File: config.mk
export PLATFORM = ihp-sg13g2
export DESIGN_NAME = line_mem_arbiter_flat
export DESIGN_NICKNAME = d
export VERILOG_FILES = /design/src/rtl/line_mem_arbiter_pkg.sv /design/src/rtl/line_mem_arbiter_if.sv /design/src/rtl/line_mem_arbiter.sv /design/src/flat_wrapper.sv
export SDC_FILE = /design/constraint.sdc
export NUM_CORES = 1
export LEC_CHECK = 0
export BUFFER_PORTS_ARGS = -buffer_cell sg13g2_buf_2
export CORE_AREA = 25 25 448 451
export DETAILED_ROUTE_END_ITERATION = 8
export DIE_AREA = 0 0 473 476
export PLACE_DENSITY_LB_ADDON = 0.12
export RECOVER_POWER = 100
export SYNTH_ARGS = -nofsm -noshare
export SYNTH_HDL_FRONTEND = slang
export SYNTH_SLANG_ARGS = --single-unit
File: constraint.sdc
create_clock -name clk -period 1.37 [get_ports clk]
set_clock_uncertainty 0.05 [all_clocks]
set_input_delay 0.274 -clock clk [delete_from_list [all_inputs] [get_ports clk]]
set_output_delay 0.274 -clock clk [all_outputs]
set_load 0.02 [all_outputs]
File: src/rtl/line_mem_arbiter_pkg.sv
// Shared arbiter types and the line geometry used by the L1 caches,
// the arbiter and the cacheline adaptor.
package arb_types;

    typedef enum logic [1:0] {
        IDLE    = 2'd0,
        SERVE_I = 2'd1,
        SERVE_D = 2'd2
    } arb_state_t;

    localparam int ARB_ADDR_W   = 32;
    localparam int ARB_LINE_W   = 256;
    localparam int ARB_OFFSET_W = 5;

endpackage

File: src/rtl/line_mem_arbiter_if.sv
// Cache-side and memory-side bus of the line arbiter.
// slave  : the arbiter's view (serves the caches, drives the memory port).
// master : the environment's view (caches and downstream adaptor).
interface line_mem_arbiter_if #(
    parameter int ADDR_W = 32,
    parameter int LINE_W = 256
);
    logic              i_read;
    logic [ADDR_W-1:0] i_addr;
    logic              i_resp;
    logic [LINE_W-1:0] i_rdata;

    logic              d_read;
    logic              d_write;
    logic [ADDR_W-1:0] d_addr;
    logic [LINE_W-1:0] d_wdata;
    logic              d_resp;
    logic [LINE_W-1:0] d_rdata;

    logic              pmem_read;
    logic              pmem_write;
    logic [ADDR_W-1:0] pmem_address;
    logic [LINE_W-1:0] pmem_wdata;
    logic [LINE_W-1:0] pmem_rdata;
    logic              pmem_resp;

    modport slave (
        input  i_read, i_addr, d_read, d_write, d_addr, d_wdata,
        input  pmem_rdata, pmem_resp,
        output i_resp, i_rdata, d_resp, d_rdata,
        output pmem_read, pmem_write, pmem_address, pmem_wdata
    );

    modport master (
        output i_read, i_addr, d_read, d_write, d_addr, d_wdata,
        output pmem_rdata, pmem_resp,
        input  i_resp, i_rdata, d_resp, d_rdata,
        input  pmem_read, pmem_write, pmem_address, pmem_wdata
    );

endinterface

File: src/rtl/line_mem_arbiter.sv
// Shares one physical memory port between the I-cache (read-only) and the
// D-cache (read/write). Data side has priority, bounded by a starve counter.
//
// state   | meaning
// --------+-----------------------------------------------------------
// IDLE    | no transaction; requests sampled here (one turnaround cycle)
// SERVE_I | I-cache line read in flight, waiting for pmem_resp
// SERVE_D | D-cache line read or write-back in flight, waiting for pmem_resp
module line_mem_arbiter
    import arb_types::*;
#(
    parameter int ADDR_W       = ARB_ADDR_W,
    parameter int LINE_W       = ARB_LINE_W,
    parameter int OFFSET_W     = ARB_OFFSET_W,
    parameter int STARVE_LIMIT = 4
) (
    input  logic                  clk,
    input  logic                  rst_n,
    line_mem_arbiter_if.slave     bus,
    output logic                  busy
);

    localparam int CNT_W = $clog2(STARVE_LIMIT + 1);

    arb_state_t        state;
    arb_state_t        state_nxt;
    logic [CNT_W-1:0]  starve_cnt;
    logic              starved;
    logic              d_req;
    logic              enter_i;
    logic              enter_d;

    logic              cap_read;
    logic              cap_write;
    logic [ADDR_W-1:0] cap_addr;
    logic [LINE_W-1:0] cap_wdata;

    assign d_req   = bus.d_read | bus.d_write;
    assign starved = (starve_cnt == CNT_W'(STARVE_LIMIT));

    // Grant decision in IDLE and completion detection in the SERVE states.
    // The trailing D-only branch keeps D from deadlocking if the I side
    // withdraws while the counter sits at its limit.
    always_comb begin
        state_nxt = state;
        enter_i   = 1'b0;
        enter_d   = 1'b0;
        case (state)
            IDLE: begin
                if (d_req && !starved) begin
                    enter_d = 1'b1;
                end else if (bus.i_read) begin
                    enter_i = 1'b1;
                end else if (d_req) begin
                    enter_d = 1'b1;
                end
                if (enter_d) begin
                    state_nxt = SERVE_D;
                end else if (enter_i) begin
                    state_nxt = SERVE_I;
                end
            end
            SERVE_I, SERVE_D: begin
                if (bus.pmem_resp) begin
                    state_nxt = IDLE;
                end
            end
            default: state_nxt = IDLE;
        endcase
    end

    // State register.
    always_ff @(posedge clk or negedge rst_n) begin
        if (!rst_n) begin
            state <= IDLE;
        end else begin
            state <= state_nxt;
        end
    end

    // Anti-starvation counter: counts D grants taken while I waits.
    always_ff @(posedge clk or negedge rst_n) begin
        if (!rst_n) begin
            starve_cnt <= '0;
        end else if (enter_i) begin
            starve_cnt <= '0;
        end else if (enter_d && bus.i_read && !starved) begin
            starve_cnt <= starve_cnt + 1'b1;
        end
    end

    // Capture the granted request so the requester may change its inputs
    // after grant; strobes drop on the edge that completes the transaction.
    always_ff @(posedge clk or negedge rst_n) begin
        if (!rst_n) begin
            cap_read  <= 1'b0;
            cap_write <= 1'b0;
            cap_addr  <= '0;
            cap_wdata <= '0;
        end else if (enter_i) begin
            cap_read  <= 1'b1;
            cap_write <= 1'b0;
            cap_addr  <= bus.i_addr;
            cap_wdata <= '0;
        end else if (enter_d) begin
            // Write wins if both D strobes are (illegally) high.
            cap_read  <= bus.d_read & ~bus.d_write;
            cap_write <= bus.d_write;
            cap_addr  <= bus.d_addr;
            cap_wdata <= bus.d_write ? bus.d_wdata : '0;
        end else if ((state != IDLE) && bus.pmem_resp) begin
            cap_read  <= 1'b0;
            cap_write <= 1'b0;
        end
    end

    assign bus.pmem_read    = cap_read;
    assign bus.pmem_write   = cap_write;
    assign bus.pmem_address = {cap_addr[ADDR_W-1:OFFSET_W], {OFFSET_W{1'b0}}};
    assign bus.pmem_wdata   = cap_wdata;

    assign bus.i_resp  = (state == SERVE_I) & bus.pmem_resp;
    assign bus.d_resp  = (state == SERVE_D) & bus.pmem_resp;
    assign bus.i_rdata = bus.pmem_rdata;
    assign bus.d_rdata = bus.pmem_rdata;

    assign busy = (state != IDLE);

    // D-cache must never raise read and write together.
    a_d_exclusive: assert property (@(posedge clk) disable iff (!rst_n)
        !(bus.d_read && bus.d_write));

endmodule

File: src/flat_wrapper.sv
// flat-port wrapper written by rule: the top's interface ports become plain ports
module line_mem_arbiter_flat import arb_types::*;
#(
    parameter int ADDR_W       = ARB_ADDR_W,
    parameter int LINE_W       = ARB_LINE_W,
    parameter int OFFSET_W     = ARB_OFFSET_W,
    parameter int STARVE_LIMIT = 4
)
  (clk, rst_n, busy, bus_i_read, bus_i_addr, bus_d_read, bus_d_write, bus_d_addr, bus_d_wdata, bus_pmem_rdata, bus_pmem_resp, bus_i_resp, bus_i_rdata, bus_d_resp, bus_d_rdata, bus_pmem_read, bus_pmem_write, bus_pmem_address, bus_pmem_wdata);
  line_mem_arbiter_if #(.ADDR_W(ADDR_W), .LINE_W(LINE_W)) bus_i ();
  input  logic clk;
  input  logic rst_n;
  output logic busy;
  input wire logic [$bits(bus_i.i_read)-1:0] bus_i_read;
  input wire logic [$bits(bus_i.i_addr)-1:0] bus_i_addr;
  input wire logic [$bits(bus_i.d_read)-1:0] bus_d_read;
  input wire logic [$bits(bus_i.d_write)-1:0] bus_d_write;
  input wire logic [$bits(bus_i.d_addr)-1:0] bus_d_addr;
  input wire logic [$bits(bus_i.d_wdata)-1:0] bus_d_wdata;
  input wire logic [$bits(bus_i.pmem_rdata)-1:0] bus_pmem_rdata;
  input wire logic [$bits(bus_i.pmem_resp)-1:0] bus_pmem_resp;
  output wire logic [$bits(bus_i.i_resp)-1:0] bus_i_resp;
  output wire logic [$bits(bus_i.i_rdata)-1:0] bus_i_rdata;
  output wire logic [$bits(bus_i.d_resp)-1:0] bus_d_resp;
  output wire logic [$bits(bus_i.d_rdata)-1:0] bus_d_rdata;
  output wire logic [$bits(bus_i.pmem_read)-1:0] bus_pmem_read;
  output wire logic [$bits(bus_i.pmem_write)-1:0] bus_pmem_write;
  output wire logic [$bits(bus_i.pmem_address)-1:0] bus_pmem_address;
  output wire logic [$bits(bus_i.pmem_wdata)-1:0] bus_pmem_wdata;
  assign bus_i.i_read = bus_i_read;
  assign bus_i.i_addr = bus_i_addr;
  assign bus_i.d_read = bus_d_read;
  assign bus_i.d_write = bus_d_write;
  assign bus_i.d_addr = bus_d_addr;
  assign bus_i.d_wdata = bus_d_wdata;
  assign bus_i.pmem_rdata = bus_pmem_rdata;
  assign bus_i.pmem_resp = bus_pmem_resp;
  assign bus_i_resp = bus_i.i_resp;
  assign bus_i_rdata = bus_i.i_rdata;
  assign bus_d_resp = bus_i.d_resp;
  assign bus_d_rdata = bus_i.d_rdata;
  assign bus_pmem_read = bus_i.pmem_read;
  assign bus_pmem_write = bus_i.pmem_write;
  assign bus_pmem_address = bus_i.pmem_address;
  assign bus_pmem_wdata = bus_i.pmem_wdata;
  line_mem_arbiter #(.ADDR_W(ADDR_W), .LINE_W(LINE_W), .OFFSET_W(OFFSET_W), .STARVE_LIMIT(STARVE_LIMIT)) u_core (.clk(clk), .rst_n(rst_n), .bus(bus_i), .busy(busy));
endmodule
==> reports/results.ini <==
[floorplan]
coreArea_um2 = 179000
nWellTaps = 0
die-area_um2 = 225000
rows = 112
die_x_um = 473
die_y_um = 476
io-pin-count = 1387
initial_core_util = 0.149

[synth]
synth-simple-area-share = 0.100
synth_comb_area_leader = buffers and inverters
syn-cell-area_um2 = 26700
synthMuxAreaShare = 0.000679
synth_seq_cells = 290
synth_compound_area_frac = 0.106
synth_flop_cell = dfrbpq_1
synth_xor_area_frac = 0
avgSynthCellArea_um2 = 14.8
yosysMostFrequentCell = buf_1
yosysWarnings = 1
synth_cell_types = 25
synth_top_area_frac = 0.532
synth.area.top_cells = dfrbpq_1 53%, buf_1 14%, o21ai_1 8.9%
synthTopCellsByCount = 522 x buf_1, 290 x dfrbpq_1, 262 x o21ai_1
yosys.area.top_type = dfrbpq_1
yosysSeqAreaShare = 0.532
synthCells = 1804

[clocking]
cts_tree = built
cts_sinks = 290
cts_buffer_depth = 3
postCtsHoldBufs = 0
htree_num_levels = 3
insertion_delay_ns = 0.29
cts_buffers = 46
cts-root-buf = buf_16
clk_pin_slew_ns = 0.03

[power_and_ir_drop]
comb_power_share = 0.319
p_clk_frac = 0.210
power_leakage_uw = 9.35
vdd_drop_max_v = 0.0139
swShare = 0.319
power.total_uw = 39100
powerDensity_nw_per_um2 = 1270
p_int_uw = 26600
seqPwrFrac = 0.471
switching_power_uw = 12500

[route]
top_layer = Metal5
wl_metal2_um = 51500
wl_metal4_um = 2300
first_iter_violations = 652
routed_wl_um = 121000
via_per_inst = 5.84
metal3WireLength_um = 60400
ant_nets = 0
dr.pass1.iters = 4
wl_per_cell_um = 58.2
num_vias = 12100
drc = 0

[setup_path]
slowest_delay_ns = 0.20
start_kind = register
cpMostUsedCell = buf_4
path_cells = nor2b_2 > nand2_2 > nand3_1 > buf_4 > buf_8 > buf_4 > buf_1 > o21ai_1
worst_r2r_endpoint = u_core.bus.pmem_wdata[149]
worst-path-buf-inv = 4
critPathTopFamily = buffers and inverters
worstPathArrival_ns = 1.37
r2r_cells = 8
reg2reg_slack_ns = 0.11
crit_slowest_cell = dfrbpq_2
critPathKind = register to register
crit_required_ns = 1.48
cp_max_fo = 8
crit_path_end_kind = register
r2r_start = u_core.starve_cnt[2]

[grt]
grt_max_degree = 9
grt_pass1_vias = 13700
grt_remaining_overflow = 0
grt_pass1_wl_um = 155000
grt_use_total = 0.0674
antenna_found_initial = 0

[timing]
finalHoldViolCount = 0
drv_slew = 0
max_slew.worst_pin.slew_ns = 0.274
fmax_ghz = 0.795
finalSetupViolations = 0
period_minus_slack_ns = 1.26
setup_ws_ns = 0.111
drv_fanout = 0
hold_ws_ns = 0.112
rsz0062_at_grt = false
period_share = 0.919
slew_headroom = 0.891
fin_setup_tns_ns = 0

[finish]
drive_above_1_share = 0.226
area_growth_pct = 15.4
fin_nets = 2660
fin_util = 0.172
num_antenna_cells = 0
n_fill_cell = 13200

[hold_path]
holdPathEnd = u_core.bus.pmem_wdata[197]
hold-path-cell-count = 3
hold_path_class = input pin to register
min_from = bus_d_wdata[197]

[place]
gp_congestion = 0.597
pre_cts_ws_ns = -0.333
place.port_buffers = 603
hpwl_um = 106000

[status]
outcome = complete, no violations

[flow_run]
max_cap_viol_count = 0

==> logic make-up after synthesis <==
family | count (synthesis)
AO/OA/AOI/OAI | 295
buffers and inverters | 855
flip-flops | 290
multiplexers | 1
other | 1
AND/OR/NAND/NOR | 362
==> worst min-delay path, stage by stage <==
cell and delay [ns]:
buf_2 0.06, inv_1 0.03, o21ai_1 0.05
==> power groups by stage <==
stage	registers [uW]	clock network, uW	logic (uW)
2_1_floorplan	20300	0	5610
3_3_place_gp	18600	0	13500
3_5_place_dp	18600	0	13400
4_1_cts	18500	8370	13500
5_1_grt	18800	8730	13900
6_report	18400	8190	12500
==> placed cells by master (no fill, tap or decap), drive strengths merged <==
cell / instances
tielo: 5
nor2b: 2
inv: 262
o21ai: 262
mux2: 1
a21oi: 4
buf: 865
and3: 2
nand2: 262
nand3: 3
nor2: 87
nand2b: 1
a22oi: 2
nor3: 2
a221oi: 27
or2: 2
nor4: 1
dfrbpq: 290
==> layer usage <==
metal	global-route usage	vias to the layer above
Metal3	0.122	321
Metal5	0.0139	-
Metal2	0.128	5929
Metal1	-	5809
Metal4	0.00468	81
==> layout make-up <==
cell class                 instances  area (um2)  share of cell area
multi-input combinational        658        5520               0.179
timing repair buffer             815        7360               0.239
tie                                5        36.3             0.00118
clock buffer                      50        2270              0.0736
inverter                         262        1430              0.0464
sequential                       290       14200               0.461
==> worst max-delay path by stage <==
stage,from,to,slack [ns],depth (start not counted)
after floorplan,bus_i_read,u_core.bus.pmem_wdata[0],0.27,8
after global placement,bus_i_read,u_core.bus.pmem_wdata[217],-0.26,8
after detailed placement,bus_d_write,u_core.bus.pmem_wdata[79],-0.33,9
after CTS,u_core.starve_cnt[2],u_core.bus.pmem_wdata[68],0.005,9
after global routing,u_core.state[1],u_core.cap_addr[11],0.003,8
final,u_core.starve_cnt[2],u_core.bus.pmem_wdata[149],0.11,8
==> what timing repair did <==
action / 4_1_cts / 5_1_grt
endpoints found under the hold margin: 0 / 0
pin swaps: 2 / 1
setup endpoints to repair: 225 / 85
resized for setup: 9 / 14
setup buffers: 5 / 5
==> stage by stage <==
step | cell area, um2 | instances
finish | 30800 | 2080
CTS | 31300 | 2075
global placement | 28900 | 2018
global route | 30800 | 2080
floorplan | 26700 | 1808
detailed placement | 28900 | 2020
==> sequential cells by signal, summed over array words and instances (netlist names) <==
signal / flops
u_core.bus.pmem_wdata: 256
u_core.cap_addr: 27
u_core.starve_cnt: 3
u_core.state: 2
u_core.bus.pmem_read: 1
u_core.bus.pmem_write: 1
No activity file was read; power rests on OpenSTA's default activity.
